<file path="src/rtl/wb_host_bridge.sv">
// Native valid/ready memory port to single-beat classic Wishbone master.
// Optional hung-cycle abort enabled by defining WB_TIMEOUT_EN.
module wb_host_bridge #(
    parameter int unsigned TIMEOUT_CYCLES = 255,
    parameter logic [31:0] ERR_DATA       = 32'hFFFF_FFFF
) (
    input  logic        wb_clk_i,
    input  logic        wb_rst_ni,
    input  logic        mem_valid_i,
    input  logic [31:0] mem_addr_i,
    input  logic [31:0] mem_wdata_i,
    input  logic [3:0]  mem_wstrb_i,
    output logic        mem_ready_o,
    output logic [31:0] mem_rdata_o,
    output logic        wb_cyc_o,
    output logic        wb_stb_o,
    output logic        wb_we_o,
    output logic [3:0]  wb_sel_o,
    output logic [31:0] wb_adr_o,
    output logic [31:0] wb_dat_o,
    input  logic [31:0] wb_dat_i,
    input  logic        wb_ack_i,
    output logic        bus_err_o
);

    typedef enum logic [1:0] {
        IDLE,
        BUS,
        DONE
    } state_e;

    state_e      state_q, state_d;
    logic        ready_q, ready_d;
    logic [31:0] rdata_q, rdata_d;
    logic        cyc_q, cyc_d;
    logic        we_q, we_d;
    logic [3:0]  sel_q, sel_d;
    logic [31:0] adr_q, adr_d;
    logic [31:0] dat_q, dat_d;
    logic        abort;
    logic        unused_addr;

    assign unused_addr = ^mem_addr_i[1:0];

    if (TIMEOUT_CYCLES < 1 || TIMEOUT_CYCLES > 65535) begin : g_bad_timeout
        $error("wb_host_bridge: TIMEOUT_CYCLES out of range 1..65535");
    end

`ifdef WB_TIMEOUT_EN
    localparam logic [15:0] TERM = 16'(TIMEOUT_CYCLES - 1);

    logic [15:0] cnt_q, cnt_d;
    logic        err_q, err_d;

    // Count is zero whenever BUS is entered because IDLE keeps it cleared.
    always_comb begin
        cnt_d = cnt_q;
        err_d = err_q;
        if (state_q == IDLE) begin
            cnt_d = 16'd0;
        end else if (state_q == BUS && !wb_ack_i) begin
            cnt_d = cnt_q + 16'd1;
            if (abort) begin
                err_d = 1'b1;
            end
        end
    end

    assign abort = (state_q == BUS) && (cnt_q == TERM);

    always_ff @(posedge wb_clk_i or negedge wb_rst_ni) begin
        if (!wb_rst_ni) begin
            cnt_q <= 16'd0;
            err_q <= 1'b0;
        end else begin
            cnt_q <= cnt_d;
            err_q <= err_d;
        end
    end

    assign bus_err_o = err_q;
`else
    assign abort     = 1'b0;
    assign bus_err_o = 1'b0;
`endif

    always_comb begin
        state_d = state_q;
        ready_d = 1'b0;
        rdata_d = rdata_q;
        cyc_d   = cyc_q;
        we_d    = we_q;
        sel_d   = sel_q;
        adr_d   = adr_q;
        dat_d   = dat_q;
        unique case (state_q)
            IDLE: begin
                if (mem_valid_i) begin
                    adr_d   = {mem_addr_i[31:2], 2'b00};
                    dat_d   = mem_wdata_i;
                    we_d    = |mem_wstrb_i;
                    sel_d   = (|mem_wstrb_i) ? mem_wstrb_i : 4'hF;
                    cyc_d   = 1'b1;
                    state_d = BUS;
                end
            end
            BUS: begin
                // Ack takes priority over a coincident terminal count.
                if (wb_ack_i) begin
                    cyc_d   = 1'b0;
                    we_d    = 1'b0;
                    ready_d = 1'b1;
                    if (!we_q) begin
                        rdata_d = wb_dat_i;
                    end
                    state_d = DONE;
                end else if (abort) begin
                    cyc_d   = 1'b0;
                    we_d    = 1'b0;
                    ready_d = 1'b1;
                    if (!we_q) begin
                        rdata_d = ERR_DATA;
                    end
                    state_d = DONE;
                end
            end
            DONE: begin
                state_d = IDLE;
            end
            default: begin
                state_d = IDLE;
            end
        endcase
    end

    always_ff @(posedge wb_clk_i or negedge wb_rst_ni) begin
        if (!wb_rst_ni) begin
            state_q <= IDLE;
            ready_q <= 1'b0;
            rdata_q <= 32'd0;
            cyc_q   <= 1'b0;
            we_q    <= 1'b0;
            sel_q   <= 4'h0;
            adr_q   <= 32'd0;
            dat_q   <= 32'd0;
        end else begin
            state_q <= state_d;
            ready_q <= ready_d;
            rdata_q <= rdata_d;
            cyc_q   <= cyc_d;
            we_q    <= we_d;
            sel_q   <= sel_d;
            adr_q   <= adr_d;
            dat_q   <= dat_d;
        end
    end

    assign mem_ready_o = ready_q;
    assign mem_rdata_o = rdata_q;
    assign wb_cyc_o    = cyc_q;
    assign wb_stb_o    = cyc_q;
    assign wb_we_o     = we_q;
    assign wb_sel_o    = sel_q;
    assign wb_adr_o    = adr_q;
    assign wb_dat_o    = dat_q;

endmodule

</file>
<file path="config.mk">
export PLATFORM = asap7
export DESIGN_NAME = wb_host_bridge
export DESIGN_NICKNAME = d
export VERILOG_FILES = /design/src/rtl/wb_host_bridge.sv
export SDC_FILE = /design/constraint.sdc
export NUM_CORES = 1
export LEC_CHECK = 0
export BUFFER_PORTS_ARGS = -buffer_cell BUFx3_ASAP7_75t_R
export CAP_MARGIN = 30
export CORE_ASPECT_RATIO = 1.5
export CORE_MARGIN = 1
export CORE_UTILIZATION = 45
export CORNER = BC
export DETAILED_ROUTE_END_ITERATION = 10
export PLACE_DENSITY_LB_ADDON = 0.3
export SLEW_MARGIN = 5
export SYNTH_ARGS = -nofsm -noshare
export SYNTH_HDL_FRONTEND = slang
export SYNTH_SLANG_ARGS = --single-unit
</file>
<file path="constraint.sdc">
# times in ps, capacitances in fF
create_clock -name wb_clk_i -period 160 [get_ports wb_clk_i]
set_clock_uncertainty 15 [all_clocks]
set_input_delay 40 -clock wb_clk_i [delete_from_list [all_inputs] [get_ports wb_clk_i]]
set_output_delay 40 -clock wb_clk_i [all_outputs]
set_load 0.5 [all_outputs]
</file>
<file path="asap7_excerpts/config.mk">
# Excerpt of asap7/config.mk
# The design's config.mk overrides what is set with ?=.
export DONT_USE_CELLS          = *x1p*_ASAP7* *xp*_ASAP7*
export DONT_USE_CELLS          += SDF* ICG*
export MIN_ROUTING_LAYER       ?= M2
export MIN_CLK_ROUTING_LAYER   ?= M4
export MAX_ROUTING_LAYER       ?= M7
</file>
<file path="asap7_excerpts/tech.lef">
# Excerpt of asap7/lef/asap7_tech_1x_201209.lef
LAYER M1
  TYPE ROUTING ;
  DIRECTION VERTICAL ;
  PITCH 0.036 ;
  WIDTH 0.018 ;
END M1
LAYER M2
  TYPE ROUTING ;
  DIRECTION HORIZONTAL ;
  WIDTH 0.018 ;
  PITCH 0.045 0.036 ;
END M2
LAYER M3
  TYPE ROUTING ;
  DIRECTION VERTICAL ;
  PITCH 0.036 ;
  WIDTH 0.018 ;
END M3
LAYER M4
  TYPE ROUTING ;
  DIRECTION HORIZONTAL ;
  PITCH 0.048 ;
  WIDTH 0.024 ;
END M4
LAYER M5
  TYPE ROUTING ;
  DIRECTION VERTICAL ;
  PITCH 0.048 ;
  WIDTH 0.024 ;
END M5
LAYER M6
  TYPE ROUTING ;
  DIRECTION HORIZONTAL ;
  PITCH 0.064 ;
  WIDTH 0.032 ;
END M6
LAYER M7
  TYPE ROUTING ;
  DIRECTION VERTICAL ;
  PITCH 0.064 ;
  WIDTH 0.032 ;
  TYPE ROUTING ;
  DIRECTION VERTICAL ;
END M7
# Excerpt of asap7/lef/asap7sc7p5t_28_R_1x_220121a.lef
SITE asap7sc7p5t
  CLASS CORE ;
  SIZE 0.054 BY 0.270 ;
END asap7sc7p5t
</file>
<file path="asap7_excerpts/setRC.tcl">
# Excerpt of asap7/setRC.tcl
# Resistance in kohm and capacitance in fF, per um of wire. Final timing uses extracted values instead.
set_layer_rc -layer M2 -resistance 4.62311E-02 -capacitance 1.84542E-01
set_layer_rc -layer M3 -resistance 3.63251E-02 -capacitance 1.53955E-01
set_layer_rc -layer M4 -resistance 2.03083E-02 -capacitance 1.89434E-01
set_layer_rc -layer M5 -resistance 1.93005E-02 -capacitance 1.71593E-01
set_layer_rc -layer M6 -resistance 1.18619E-02 -capacitance 1.76146E-01
set_layer_rc -layer M7 -resistance 1.25311E-02 -capacitance 1.47030E-01
set_wire_rc -signal -resistance 3.23151E-02 -capacitance 1.73323E-01
set_wire_rc -clock -resistance 5.13971E-02 -capacitance 1.44549E-01
</file>
<file path="asap7_excerpts/cells.lib">
/* Parts of the Liberty data used for synthesis and timing (excerpt, values as in the source). It
   holds, for a selection of cell families, the type with the most total area after synthesis of run
   1. Some cells of the worst setup path after synthesis of run 1 are included. Some of that path's
   arcs have their delay table, in full. Units and nominal conditions, the same in each file, are
   given once. Everything else is left out. */
/* asap7/lib/NLDM/asap7sc7p5t_AO_RVT_FF_nldm_211120.lib.gz */
library (asap7sc7p5t_AO_RVT_FF_nldm_211120) {
  delay_model : table_lookup;
  capacitive_load_unit (1,ff);
  leakage_power_unit : "1pW";
  time_unit : "1ps";
  voltage_unit : "1V";
  input_threshold_pct_fall : 50;
  input_threshold_pct_rise : 50;
  nom_temperature : 0;
  nom_voltage : 0.77;
  output_threshold_pct_fall : 50;
  output_threshold_pct_rise : 50;
  slew_lower_threshold_pct_fall : 10;
  slew_lower_threshold_pct_rise : 10;
  slew_upper_threshold_pct_fall : 90;
  slew_upper_threshold_pct_rise : 90;
  operating_conditions (PVT_0P77V_0C) {
    process : 1;
    temperature : 0;
    voltage : 0.77;
  }
  cell (AO21x1_ASAP7_75t_R) {
    area : 0.08748;
    leakage_power () {
      value : 82.0151;
    }
    pin (Y) {
      direction : output;
      function : "(A1 * A2) + (B)";
    }
    pin (A1) {
      direction : input;
      capacitance : 0.620008;
    }
    pin (A2) {
      direction : input;
      capacitance : 0.634173;
    }
    pin (B) {
      direction : input;
      capacitance : 0.634463;
    }
  }
}
/* asap7/lib/NLDM/asap7sc7p5t_INVBUF_RVT_FF_nldm_220122.lib.gz */
library (asap7sc7p5t_INVBUF_RVT_FF_nldm_211120) {
  lu_table_template (delay_template_7x7_x1) {
    variable_1 : input_net_transition;
    variable_2 : total_output_net_capacitance;
  }
  cell (BUFx3_ASAP7_75t_R) {
    area : 0.08748;
    pin (Y) {
      direction : output;
      function : "A";
      timing () {
        related_pin : "A";
        timing_sense : positive_unate;
        timing_type : combinational;
        cell_rise (delay_template_7x7_x1) {
          index_1 ("5, 10, 20, 40, 80, 160, 320");
          index_2 ("1.44, 2.88, 5.76, 11.52, 23.04, 46.08, 92.16");
          values ( \
            "11.5991, 13.2707, 16.1685, 21.4832, 31.7658, 52.1587, 92.8633", \
            "13.1278, 14.7776, 17.6644, 22.9715, 33.2555, 53.6453, 94.3518", \
            "15.8255, 17.495, 20.3944, 25.6585, 35.9459, 56.3511, 97.0527", \
            "19.397, 21.1285, 24.0605, 29.4169, 39.6587, 60.0748, 100.767", \
            "24.01, 25.8579, 28.8689, 34.2457, 44.549, 64.9698, 105.804", \
            "29.7434, 31.8028, 35.0564, 40.4207, 50.6544, 71.1613, 111.883", \
            "36.184, 38.5544, 42.1955, 48.0169, 58.3653, 78.6883, 119.356" \
          );
        }
      }
    }
    pin (A) {
      direction : input;
      capacitance : 0.693513;
    }
  }
  cell (INVx1_ASAP7_75t_R) {
    area : 0.04374;
    leakage_power () {
      value : 32.6162;
    }
    pin (Y) {
      direction : output;
      function : "!A";
    }
    pin (A) {
      direction : input;
      capacitance : 0.683716;
    }
  }
}
/* asap7/lib/NLDM/asap7sc7p5t_SIMPLE_RVT_FF_nldm_211120.lib.gz */
library (asap7sc7p5t_SIMPLE_RVT_FF_nldm_250407) {
  cell (NOR2x1_ASAP7_75t_R) {
    area : 0.08748;
    cell_leakage_power : 45.8729;
    leakage_power () {
      value : 45.8729;
    }
    pin (Y) {
      direction : output;
      function : "(!A * !B)";
    }
    pin (A) {
      direction : input;
      capacitance : 1.08944;
    }
    pin (B) {
      direction : input;
      capacitance : 1.10419;
    }
  }
}
/* asap7/lib/NLDM/asap7sc7p5t_SEQ_RVT_FF_nldm_220123.lib */
library (asap7sc7p5t_SEQ_RVT_FF_nldm_220123) {
  lu_table_template (delay_template_7x7) {
    variable_1 : input_net_transition;
    variable_2 : total_output_net_capacitance;
  }
  cell (DFFASRHQNx1_ASAP7_75t_R) {
    area : 0.37908;
    leakage_power () {
      value : 190.671;
    }
    pin (QN) {
      direction : output;
      function : "IQN";
      timing () {
        related_pin : "CLK";
        timing_sense : non_unate;
        timing_type : rising_edge;
        cell_rise (delay_template_7x7) {
          index_1 ("5, 10, 20, 40, 80, 160, 320");
          index_2 ("0.72, 1.44, 2.88, 5.76, 11.52, 23.04, 46.08");
          values ( \
            "36.9439, 40.4758, 46.3054, 55.9834, 72.4464, 103.23, 163.707", \
            "38.459, 42.001, 47.8334, 57.5094, 74.0094, 104.727, 165.441", \
            "41.1668, 44.7092, 50.5411, 60.2201, 76.7139, 107.432, 168.159", \
            "45.1073, 48.6359, 54.4694, 64.1477, 80.6348, 111.372, 172.001", \
            "50.24, 53.786, 59.6159, 69.2883, 85.7843, 116.456, 177.253", \
            "56.9003, 60.432, 66.263, 75.9417, 92.3965, 123.158, 183.723", \
            "64.9872, 68.507, 74.3301, 83.9773, 100.474, 131.281, 191.669" \
          );
        }
      }
    }
    pin (CLK) {
      direction : input;
      capacitance : 0.503152;
    }
    pin (D) {
      direction : input;
      capacitance : 0.623429;
    }
    pin (RESETN) {
      direction : input;
      capacitance : 0.802909;
    }
    pin (SETN) {
      direction : input;
      capacitance : 1.16446;
    }
    ff (IQN,IQNN) {
      clear : "!SETN";
      clocked_on : "CLK";
      next_state : "!D";
      preset : "!RESETN";
    }
  }
}
</file>
* Yosys cells after proc, flatten, opt, wreduce, memory -nomap -nowiden
Index checks and enable logic that the tools add are counted.
** Word-level totals
- Flip-flop bits (word level) :: 103
- Output and inout port bits :: 105
** Operators by class
- Muxes and demuxes :: 13
- Reductions and logical operators :: 7
- Eq/ne operators :: 3
- Bitwise gates (word level) :: 1
** Operators with widths (count)
- 2-to-1 mux 32 bit :: 2
- AND reduction 3 bit :: 2
- 2-to-1 mux 1 bit :: 5
- 2-to-1 mux 2 bit :: 2
- 2-to-1 mux 4 bit :: 1
- inequality test 2 bit, second input constant :: 2
- one-hot mux 1 bit (2 select lines) :: 2
- one-hot mux 2 bit (2 select lines) :: 1
- AND reduction 2 bit :: 2
- OR reduction 4 bit :: 1
- == test 2 x 1 -> 1 bit, second input constant :: 1
- zero test 2 bit :: 1
- nonzero test 2 bit :: 1
- inverter 1 bit :: 1

* Longest topological paths before layout
Gate-level depths: netlist of run 1.
- Word-level depth :: 3
- Gate-level depth with buffers :: 7
- Depth with buffers taken out :: 3

* Worst setup path after synthesis of run 1
No wires, ideal clock.
- Path kind :: flip-flop to flip-flop
- From :: register state_q[1]
- To :: register sel_q[0], in the netlist wb_sel_o[0]
- Data arrival time :: 142.2 ps
- Period minus slack after synthesis :: 171.9 ps
- Data required time :: 130.3 ps
- Stages on the path, launching flop included :: 7
- Setup slack :: -11.9 ps
- Path through :: DFFASRHQNx1 > BUFx6f > AND3x1 > BUFx3 > BUFx12f > BUFx3 > OA22x2
** On the way
- Word-level cells in the longest chain between the ends :: 2
** RTL lines
- start: declaration :: RTL line 32 : state_e state_q, state_d;
- start signal: assignment :: RTL line 147 : state_q <= state_d;
- zero test 2 bit :: RTL line 96 : unique case (state_q)
- AND reduction 2 bit (no line)
- end signal: assignment :: RTL line 152 : sel_q <= sel_d;
- end: declaration :: RTL line 37 : logic [3:0] sel_q, sel_d;
No other way between the ends.
A chain may end at the register's enable or synchronous reset.

* Final worst setup path of run 1
- From :: register state_q[0]
- To :: register adr_q[18], in the netlist wb_adr_o[18]
** On the way
- Word-level cells in the longest chain between the ends :: 2
** RTL lines
- zero test 2 bit :: RTL line 96
- AND reduction 2 bit (no line)
- end signal: assignment :: RTL line 153 : adr_q <= adr_d;
- end: declaration :: RTL line 38 : logic [31:0] adr_q, adr_d;
No other way between the ends.

* Cells and area after synthesis of run 1, for the excerpt's cell types
** Cells by type
- DFFASRHQNx1 :: count 103, area 39.045 um^2
- AO21x1 :: count 65, area 5.686 um^2
- NOR2x1 :: count 62, area 5.424 um^2
- INVx1 :: count 107, area 4.680 um^2
- BUFx3 :: count 13, area 1.137 um^2
- other types (16) :: count 100, area 11.008 um^2
- all cells :: count 450, area 66.981 um^2

* Slew, load and delay along the worst setup path after synthesis of run 1
No wires, ideal clock.
** Start of the path
- Path kind :: flip-flop to flip-flop
- Clock arrival at the launching flip-flop :: 0.0 ps
** Arcs
- DFFASRHQNx1 :: timing arc CLK->QN, edge in and out rise->rise, slew at the input 0.0 ps, fanout 1, output load 1.33 fF, arc delay 38.4 ps
- BUFx6f :: timing arc A->Y, edge in and out rise->rise, slew at the input 17.7 ps, fanout 9, output load 5.15 fF, arc delay 16.1 ps
- AND3x1 :: timing arc A->Y, edge in and out rise->rise, slew at the input 8.8 ps, fanout 1, output load 0.69 fF, arc delay 16.9 ps
- BUFx3 :: timing arc A->Y, edge in and out rise->rise, slew at the input 9.4 ps, fanout 5, output load 5.26 fF, arc delay 17.0 ps
- BUFx12f :: timing arc A->Y, edge in and out rise->rise, slew at the input 13.7 ps, fanout 10, output load 13.04 fF, arc delay 16.5 ps
- BUFx3 :: timing arc A->Y, edge in and out rise->rise, slew at the input 11.4 ps, fanout 10, output load 7.00 fF, arc delay 19.2 ps
- OA22x2 :: timing arc A2->Y, edge in and out rise->rise, slew at the input 17.1 ps, fanout 1, output load 0.62 fF, arc delay 18.1 ps
** End of the path
- Data arrival time :: 142.2 ps
- Data required time :: 130.3 ps
- Setup slack :: -11.9 ps

==> results of run 1 <==
area by class of cell:
class,instances,area (um^2),area share (%)
clock inverters,4,0.365,0.287
inverters,107,4.77,3.75
repair buffers,487,44.7,35.2
tie cells,106,4.64,3.65
clock buffers,11,1.17,0.918
flip-flops and latches,103,39.0,30.7
well taps,110,3.21,2.53
multi-input cells,206,29.1,22.9
metal layers:
metal	vias up	track usage, %	share of wire [%]
M1	2457	-	-
M2	3678	29.4	27
M3	795	29.2	53
M4	118	4.91	16
M5	0	4.33	4.6
M6	0	0	0
M7	-	0	0
kinds of logic (layout without fill, tap and decap cells):
| group | after synthesis | in the layout | synth area share, % |
|---|---|---|---|
| buffers and inverters | 142 | 609 | 12.3 |
| DFF | 103 | 103 | 58.3 |
| other | 2 | 106 | 0.131 |
| and+or+nand+nor | 101 | 104 | 14.6 |
| AOI/OAI and AO/OA | 102 | 102 | 14.6 |
worst min-delay path by stage:
stage	cells past startpoint	to	slack, ps	startpoint
floorplan	0	mem_rdata_o[0]	8	wb_rst_ni
finish	3	wb_dat_o[2]	3	mem_wdata_i[2]
detailed placement	1	mem_rdata_o[9]	25	mem_rdata_o[9]
global placement	1	mem_rdata_o[9]	25	mem_rdata_o[9]
CTS	3	wb_dat_o[28]	0.05	mem_wdata_i[28]
global route	3	wb_dat_o[2]	0.3	mem_wdata_i[2]
worst min-delay path, cell delays in order:
cell,delay [ps]
BUFx2,11
BUFx3,12
AO21x2,17
registers in the layout, summed over array words and instances, names as in the netlist:
register	cells
wb_cyc_o	1
wb_we_o	1
mem_rdata_o	32
mem_ready_o	1
wb_dat_o	32
wb_adr_o	30
state_q	2
wb_sel_o	4
cell usage in the layout (no fill, tap or decap), types with 2 or more instances in the layout:
master	Yosys	final
NOR2x1	62	5
NOR2x2	0	57
BUFx2	17	133
TIEHIx1	1	103
BUFx3	13	319
AND2x2	2	2
TIELOx1	1	3
BUFx16f	0	2
AND3x4	0	4
DFFASRHQNx1	103	103
INVx5	0	3
INVx1	107	104
OA22x2	4	4
AO21x2	30	30
AO21x1	65	65
INVx2	0	2
BUFx4	0	9
AND5x2	0	31
BUFx6f	1	21
BUFx12f	4	11
power by group through the flow:
stage | Combinational [mW] | Sequential (mW) | Clock (mW)
floorplan | 1.07 | 1.77 | 0
global placement | 1.87 | 1.78 | 0
detailed placement | 1.89 | 1.79 | 0
CTS | 2.81 | 1.71 | 0.517
global route | 3.31 | 1.75 | 0.543
finish | 3.21 | 1.73 | 0.521
what timing repair did:
| item | CTS | global route |
|---|---|---|
| hold buffers | 126 | 6 |
| setup buffers | 78 | 31 |
| gates resized for setup | 121 | 33 |
| pin swaps | 23 | 21 |
| cloned | 22 | 0 |
| hold endpoints to repair | 81 | 6 |
| endpoints found under the setup margin | 199 | 202 |
per-stage QoR:
stage	hold WS, ps	cells	instance area (um^2)	utilization [%]	worst slack, ps
4_1_cts	0.0531	1097	121	82.6	-17.9
5_1_grt	0.315	1134	127	86.5	-24.3
2_1_floorplan	8.10	554	72.2	-	-7.72
3_5_place_dp	24.9	856	92.5	63.0	-6.23
3_3_place_gp	24.6	856	92.5	63.0	-4.43
6_report	2.73	1134	127	86.5	-18.9
==> run summary, run 1 <==
The number of iterations in the first detailed-routing pass came out at 3. The design internal power came out at 3.61 mW. Measured in cells, the most critical reg-to-reg path has a length of 5.

Each instance of the synthesized netlist takes up on average 0.149 um^2. From left edge to right edge, the die measures 12.0 um. Compared with the post-synthesis result, the final layout area differs by 89.6%. At the later pin of the worst-skew pair, clock insertion delay measures 49 ps. The detailed router's first-iteration violation count is 188. By area the synthesized netlist is led by DFFASRHQNx1 (58%), AO21x1 (8.5%), NOR2x1 (8.1%), INVx1 (7.0%), AND5x1 (5.6%). The power share of the combinational group came out at 58.7%. The net total in the final layout is 1124.

STA classifies the critical path endpoint as a register. For this run, design rule violations remaining after detail routing come to 0. At the worst endpoint, the required time is 182 ps. The transition time of the tightest slew-check pin came out at 68.2 ps.

The power after layout came out at 5.46 mW. Of all cell types, the one taking the most synthesized area is DFFASRHQNx1. The first-pass GRT wire length is 3510 um. The slowest stage of the critical path is the DFFASRHQNx1 cell. The switching part of the total power is 33.9%. In this run the worst path has a maximum fanout of 8. The pin count of the biggest net entering global routing is 34. The full die area is 203 um^2. The total core area is 147 um^2. The total inserted antenna cells came out at 0.

Of all flip-flops after synthesis, the portion carrying an async set or reset was 100%. The worst IR drop on VDD came out at 0.0157 V. Summed over all failing endpoints, the final setup total negative slack is -2462 ps.

The total half-perimeter wirelength after legalization and detailed placement is 1170 um. The number of top-level pins is 209. The level count of the clock H-tree came out at 3.

The number of sinks driven by the clock tree came out at 103. The count of synthesis-stage warnings from yosys came out at 1. After filler insertion, the fill cell instance count of the layout stands at 442. The routed via count divided by cell count came out at 6.22. TritonCTS built the clock tree. The delay of the slowest cell on the worst path is 53 ps. The total global routing track utilization is 13.8%. The max-capacitance violation count came out at 0.

STA puts the critical path data arrival time at 201 ps. The final layout contains routed wiring with a total length of 2570 um. Once detail routing completed, the nets flagged for antenna violations numbered 0. Routability-driven placement finished with a final weighted congestion of 0.551.

The most frequent cell after synthesis is INVx1. The post-route minimum period came out at 179 ps. The power density relative to cell area came out at 43000 nW/um^2.

The share of power burned in the clock network came out at 9.5%. The final worst slack came out at -18.9 ps. The post-synthesis instance area came out at 67.0 um^2. The number of global-route vias before repair came to 6664. STA classifies the critical path startpoint as a register. The net switching power of the design is 1.85 mW. The worst relative slew slack is 78.7%. The min-delay analysis places its worst path in the category input port to register.

The number of max-slew violations in the final report came out at 0. The flip-flop cell with the highest count after synthesis is DFFASRHQNx1. The die is 16.9 um tall. The post-synthesis cell count came out at 450. The floorplan has 55 rows. The final number of hold-violating endpoints is 0. Walking the worst path, the cells encountered are BUFx6f > AND3x4 > BUFx24 > NOR2x2 > AO21x1. Based on the critical path, the design can be clocked at up to 5590 MHz. After clock tree synthesis, the clock-pin slew on the worst setup and hold paths is 22 ps. The count of port buffers added during placement came out at 203. The total stage count of the critical path came out at 5. The most critical setup path has its endpoint at wb_adr_o[18]. The portion of synthesized cell area occupied by the leading cell type is 58.3%. Setup repair after global routing could not meet its margin everywhere. The critical path in this run is classified as register to register.

The count of cell types in the netlist is 21. In this design, the largest share of critical-path delay is due to flip-flops. Counting the buffers created by CTS gives 9. The checks that failed: negative setup slack. The launch point of the worst path is state_q[0]. The worst register-to-register path begins at state_q[0]. Setup violations remaining at the end of the flow were counted as 200. The sequential group share of total power is 31.8%. Of the synthesized area, sequential elements account for 58.3%. The flow ran to the end, but the final reports show violations. The leakage power is 66.9 nW. The commonest cells after synthesis are INVx1 (107), DFFASRHQNx1 (103), AO21x1 (65). In the final layout, the share of cells above drive strength 1 is 62.1%. Together, buffers and inverters on the worst path number 2. The final period utilization came out at 112%. The initial utilization of the core area, before any placement, comes to 45.6%. The capture instance of the worst register-to-register path is wb_adr_o[18]. The leftover overflow at the end of global routing is 0. The via total after detailed routing came out at 7048. The root buffer cell chosen for the clock tree is BUFx4. The average routed wire per standard cell is 2.27 um.

Wire segments on M3 add up to 1350 um in the final route. The number of storage elements in the synthesis netlist is 103. The total length of routed M4 wires is 402 um. In this run the register-to-register setup slack is -19 ps. The M2 routed wirelength after detailed routing is 700 um. The maximum number of buffers from clock root to sink is 2.
Note: power is estimated with default switching activity, not from simulation.
==> inputs of run 2 (changes only) <==
--- a/config.mk
+++ b/config.mk
@@ -12,7 +12,9 @@
 export CORE_UTILIZATION = 45
 export CORNER = BC
 export DETAILED_ROUTE_END_ITERATION = 10
+export MAX_ROUTING_LAYER = M5
 export PLACE_DENSITY_LB_ADDON = 0.3
+export SETUP_SLACK_MARGIN = 5.0
 export SLEW_MARGIN = 5
 export SYNTH_ARGS = -nofsm -noshare
 export SYNTH_HDL_FRONTEND = slang
==> run summary, run 2 (synthesized netlist as in run 1, its figures left out) <==
The run finished, with violations left. The final reports fail on negative setup slack. The CTS tree is built.

Once the floorplan was initialized, standard cells occupied 45.6% of the core. In the layout the commonest cells are BUFx3 (321), BUFx2 (151), INVx1 (104), DFFASRHQNx1 (103), TIEHIx1 (103). The total inserted antenna cells is 0.

The total global routing track utilization is 18.6%. The largest fanout on the critical path came out at 2. The number of remaining DRC errors came out at 0. Entering global routing, the biggest net connects 34 pins. The max-capacitance violation count is 0.

The data arrival time at the worst-slack endpoint came out at 126 ps. The worst relative slew slack is 84.7%. Summed over all nets, the half-perimeter wirelength after detailed placement is 1210 um.

The final number of hold-violating endpoints came out at 0. The worst setup path is launched from a register. Once detail routing completed, the nets flagged for antenna violations numbered 0.

The clock latency reported for the late side of the worst-skew pair is 50 ps. The number of cell rows is 55. The number of global-route vias before repair is 6895. The die outline height is 16.9 um. Port buffering added 203 buffers.

For this run the aggregate overflow at the end of global routing stands at 0. The horizontal die dimension is 12.0 um. The number of max-slew violations in the final report is 0. The routability congestion estimate came out at 0.575. The synthesis-to-layout area growth is 88.3%. Setup repair after global routing could not meet its margin everywhere. The level count of the clock H-tree came out at 3. The full die area is 203 um^2. The routed wire length is 2580 um. The critical path class is register to primary output. In this run, CTS created clock tree buffers numbering 9. The root buffer selected by CTS is BUFx4. The required time reported for the critical path endpoint is 105 ps.

The average routed wire per standard cell came out at 2.22 um. The post-route minimum period came out at 181 ps. The core region is 147 um^2. The achievable frequency came out at 5530 MHz. The net count of the finished layout is 1149. At the placement stage, the worst setup path has a slack of -3.53 ps.

The classification of the worst-slack hold path is input port to async pin. The maximum number of buffers from clock root to sink came out at 2. The number of top-level pins came out at 209.

Setup violations remaining at the end of the flow were counted as 200. In this run the critical register-to-register path is captured at wb_adr_o[5]. The leakage power is 67.7 nW. After detailed routing, the number of vias per cell comes to 6.09. The beginning of the worst register-to-register path is state_q[1]. The commonest non-fill, non-tap cell in the layout is BUFx3. The via total after detailed routing is 7062. The final period utilization is 113%. The first-pass GRT wire length is 3570 um. The clock transition at the registers of the reported paths is 25 ps. The category of the worst setup path capture point is a primary output. For the pin with the worst max-slew slack, the measured transition is 49.0 ps. The power density relative to cell area is 44100 nW/um^2.

The worst reg-to-reg setup slack came out at -16 ps. The power after layout is 5.56 mW. The worst IR drop on VDD came out at 0.0147 V.

Counting cells, the worst reg-to-reg path comes to 6. The number of sinks driven by the clock tree came out at 103. The detailed router's first-iteration violation count is 154. After routing, the total negative slack on setup checks comes to -2361 ps. The final worst slack is -20.7 ps.

The share of post-route cells with drive strength above 1 came out at 61.0%. Before antenna repair, the detailed router went through 4 iterations.
run 2: final cells by class:
type | instances | area (um^2)
repair buffers | 515 | 47.4
well taps | 110 | 3.21
multi-input cells | 203 | 24.7
fillers | 491 | 20.6
clock buffers | 11 | 1.33
flip-flops and latches | 103 | 39.0
inverters | 107 | 4.77
clock inverters | 5 | 0.991
tie cells | 106 | 4.64
run 2: critical path, cell delays in order (launching register included):
cell and delay [ps]:
DFFASRHQNx1 49, INVx1 12, BUFx3 13
run 2: worst max-delay path by stage:
stage                startpoint              to  slack, ps
CTS                     wb_we_o         wb_we_o        -20
detailed placement   state_q[1]  mem_rdata_o[0]         -4
floorplan            state_q[1]     wb_sel_o[0]         -8
finish              wb_dat_o[5]     wb_dat_o[5]        -21
global placement     state_q[1]     wb_sel_o[1]         -2
global route            wb_we_o         wb_we_o        -24
run 2: power by group:
group	total (mW)	switching, mW	internal, mW
logic	3.22	1.27	1.95
registers	1.74	0.226	1.51
clock network	0.600	0.363	0.236
total	5.56	1.86	3.70
run 2: per-stage QoR:
stage	hold WS, ps	std cells	cell area (um^2)	util [%]
2_1_floorplan	8.10	554	72.2	-
3_3_place_gp	24.7	856	92.1	62.8
3_5_place_dp	25.1	856	92.1	62.8
4_1_cts	0.263	1132	123	83.5
5_1_grt	0.0703	1160	126	86.0
6_report	0.759	1160	126	86.0
run 2: layer usage:
layer / wire, um / part of all wire [%] / GRT usage (%)
M7: 0 / 0 / -
M6: 0 / 0 / -
M5: 146 / 5.7 / 4.71
M4: 356 / 14 / 4.16
M3: 1390 / 54 / 32.9
M2: 688 / 27 / 27.1
run 2: repair_timing:
action / CTS / global route
pin swaps: 21 / 27
setup endpoints to repair: 201 / 203
endpoints found under the hold margin: 110 / 0
setup buffers: 87 / 32
gates resized for setup: 133 / 25
hold buffers: 151 / 0
gates cloned: 22 / 0
==> inputs of run 3 (changes only) <==
--- a/config.mk
+++ b/config.mk
@@ -8,7 +8,7 @@
 export BUFFER_PORTS_ARGS = -buffer_cell BUFx3_ASAP7_75t_R
 export CAP_MARGIN = 30
 export CORE_ASPECT_RATIO = 1.5
-export CORE_MARGIN = 1
+export CORE_MARGIN = 1.2
 export CORE_UTILIZATION = 45
 export CORNER = BC
 export DETAILED_ROUTE_END_ITERATION = 10
==> run summary, run 3 (synthesized netlist as in run 1, its figures left out) <==
The flow ran to the end, but the final reports show violations. The checks that failed: negative setup slack. Walking the worst path, the cells encountered are BUFx3 > AND3x4 > BUFx12f > NOR2x2 > AO21x1. The count of nets left with antenna violations once routing finished came out at 0.

Broken down by cell family, the worst path's largest delay share belongs to flip-flops. The full die area is 214 um^2. The largest fanout on the critical path is 8. The final instance area came out at 129 um^2. For this configuration, the core starts out at a cell density of 46.5%. The total inserted antenna cells came out at 0. The placed instance area came out at 92.8 um^2. The post-route minimum period came out at 184 ps. The number of global-route vias before repair came out at 6905.

The total area inside the core boundary comes to 144 um^2. For this block, the routed nets add up to 2850 um of wire. The data arrival time at the worst-slack endpoint came out at 206 ps. The kind of start point of the critical path is a register. After legalization and detailed placement, the total HPWL measured 1300 um. The die outline height came out at 17.3 um.

The setup path with the least slack is of type register to register. For this design the static power due to leakage is 69.7 nW. The leftover overflow at the end of global routing is 0.

The power density relative to cell area came out at 43200 nW/um^2. The number of max-slew violations in the final report came to 0. The max-capacitance violation count came out at 0. The power after layout is 5.58 mW. The net count of the finished layout is 1152. The length of routed M3 wiring came out at 1590 um. The transition time of the tightest slew-check pin came out at 73.4 ps. The share of post-route cells with drive strength above 1 is 63.0%. In the detailed route, the total length drawn on M4 is 366 um. The count of cells in the finished layout, fillers not included, comes to 1160. The number of top-level pins is 209.

The final period utilization is 115%. The number of sinks driven by the clock tree came out at 103. The worst IR drop on VDD is 0.0146 V. The tree is rooted in a BUFx4. The horizontal die dimension came out at 12.4 um. The achievable frequency came out at 5440 MHz.

The initialized floorplan defines 54 standard-cell rows. The pre-antenna-repair detailed-routing pass consisted of 4 iterations. The cell total after placement is 858. TritonCTS built the clock tree. The pin count of the biggest net entering global routing is 34. The setup check on the worst reg-to-reg path leaves a slack of -24 ps. The final worst slack came out at -24.0 ps. Setup repair after global routing could not meet its margin everywhere. The path class of the tightest hold or removal check is input port to async pin. In the routed layout, each cell is associated on average with a via count of 6.36.

The routability congestion estimate came out at 0.603. The fill cell total of the finished layout is 425. STA puts the critical path data required time at 182 ps. The average routed wire per standard cell is 2.45 um. STA classifies the critical path endpoint as a register.

The delay of the slowest cell on the worst path is 53 ps. The level count of the clock H-tree is 3. Counting the buffers created by CTS gives 9. The critical-path cell with the highest stage delay is DFFASRHQNx1. The count of port buffers added during placement came out at 203. The first global-routing pass estimated 3780 um of wire. The critical path buffer and inverter count is 2. The commonest non-fill, non-tap cell in the layout is BUFx3.

The maximum number of buffers from clock root to sink is 2. The synthesis-to-layout area growth is 92.8%. The via total after detailed routing is 7376. In the global route stage, overall resource usage came out at 18.3%. The top cell types in the final layout, fill and taps aside, are BUFx3 (314), BUFx2 (152), INVx1 (104), DFFASRHQNx1 (103), TIEHIx1 (103). The final number of setup-violating endpoints is 202.

The clock latency reported for the late side of the worst-skew pair came out at 49 ps. In the final routing, the length of wire on M2 measures 738 um. The final number of hold-violating endpoints came out at 0. After detailed routing, the number of remaining DRC violations is 0. The worst relative slew slack is 77.1%. The clock transition at the registers of the reported paths is 26 ps.

The detailed router's first-iteration violation count is 138.
[run 3: cell count changes in the layout (fill, tap and decap cells not counted), sizes merged]
cell | previous run | this run
AND3 | 1 | 4
CKINVDC | 2 | 1
INV | 110 | 111
BUF | 526 | 525
[run 3: tightest hold or removal path: stages]
cell    delay [ps]
BUFx2           10
BUFx3           19
BUFx6f          20
[run 3: power by group]
part,switching [mW],internal (mW)
sequential,0.231,1.51
combinational,1.34,1.95
clock,0.349,0.201
total,1.92,3.66
[run 3: area by class of cell]
cell class | count | area [um^2] | area share, %
inverter | 107 | 4.77 | 3.69
tie | 106 | 4.64 | 3.59
timing repair buffer | 515 | 47.4 | 36.7
tap | 108 | 3.15 | 2.44
multi-input combinational | 206 | 28.4 | 22.0
sequential | 103 | 39.0 | 30.2
clock inverter | 5 | 0.671 | 0.519
clock buffer | 10 | 1.15 | 0.892
[run 3: timing repair]
action                                 in CTS  in global routing
setup endpoints to repair                 201                203
setup buffers                              79                 32
endpoints found under the hold margin     105                  1
cloned                                     22                  3
gates resized for setup                   116                 61
hold buffers                              150                  1
pin swaps                                  29                 35
[run 3: per-stage QoR]
| step | util (%) | setup TNS [ps] | hold WS (ps) | setup slack [ps] |
|---|---|---|---|---|
| floorplan | - | -500 | 8.10 | -7.72 |
| global placement | 64.4 | -137 | 24.4 | -5.55 |
| detailed placement | 64.4 | -196 | 25.8 | -7.15 |
| CTS | 83.9 | -2190 | 0.563 | -21.7 |
| global route | 89.6 | -3418 | 0.220 | -26.1 |
| finish | 89.6 | -2908 | 0.355 | -24.0 |
[run 3: final timing paths]
kind,startpoint,endpoint,cells after the start
max in group asynchronous,wb_rst_ni,wb_adr_o[23],3
setup reg to reg,state_q[0],wb_adr_o[28],5
hold / removal,wb_rst_ni,wb_dat_o[27],3
setup / recovery,state_q[0],wb_adr_o[28],5
min in group wb_clk_i,mem_wdata_i[17],wb_dat_o[17],3
hold reg to reg,mem_rdata_o[16],mem_rdata_o[16],2
[run 3: layer usage]
| layer | GRT usage, % | share of wire (%) | up-vias |
|---|---|---|---|
| M1 | - | - | 2513 |
| M3 | 32.8 | 56 | 816 |
| M6 | - | 0 | 0 |
| M5 | 5.02 | 5.4 | 0 |
| M2 | 26.5 | 26 | 3891 |
| M7 | - | 0 | - |
| M4 | 3.65 | 13 | 156 |
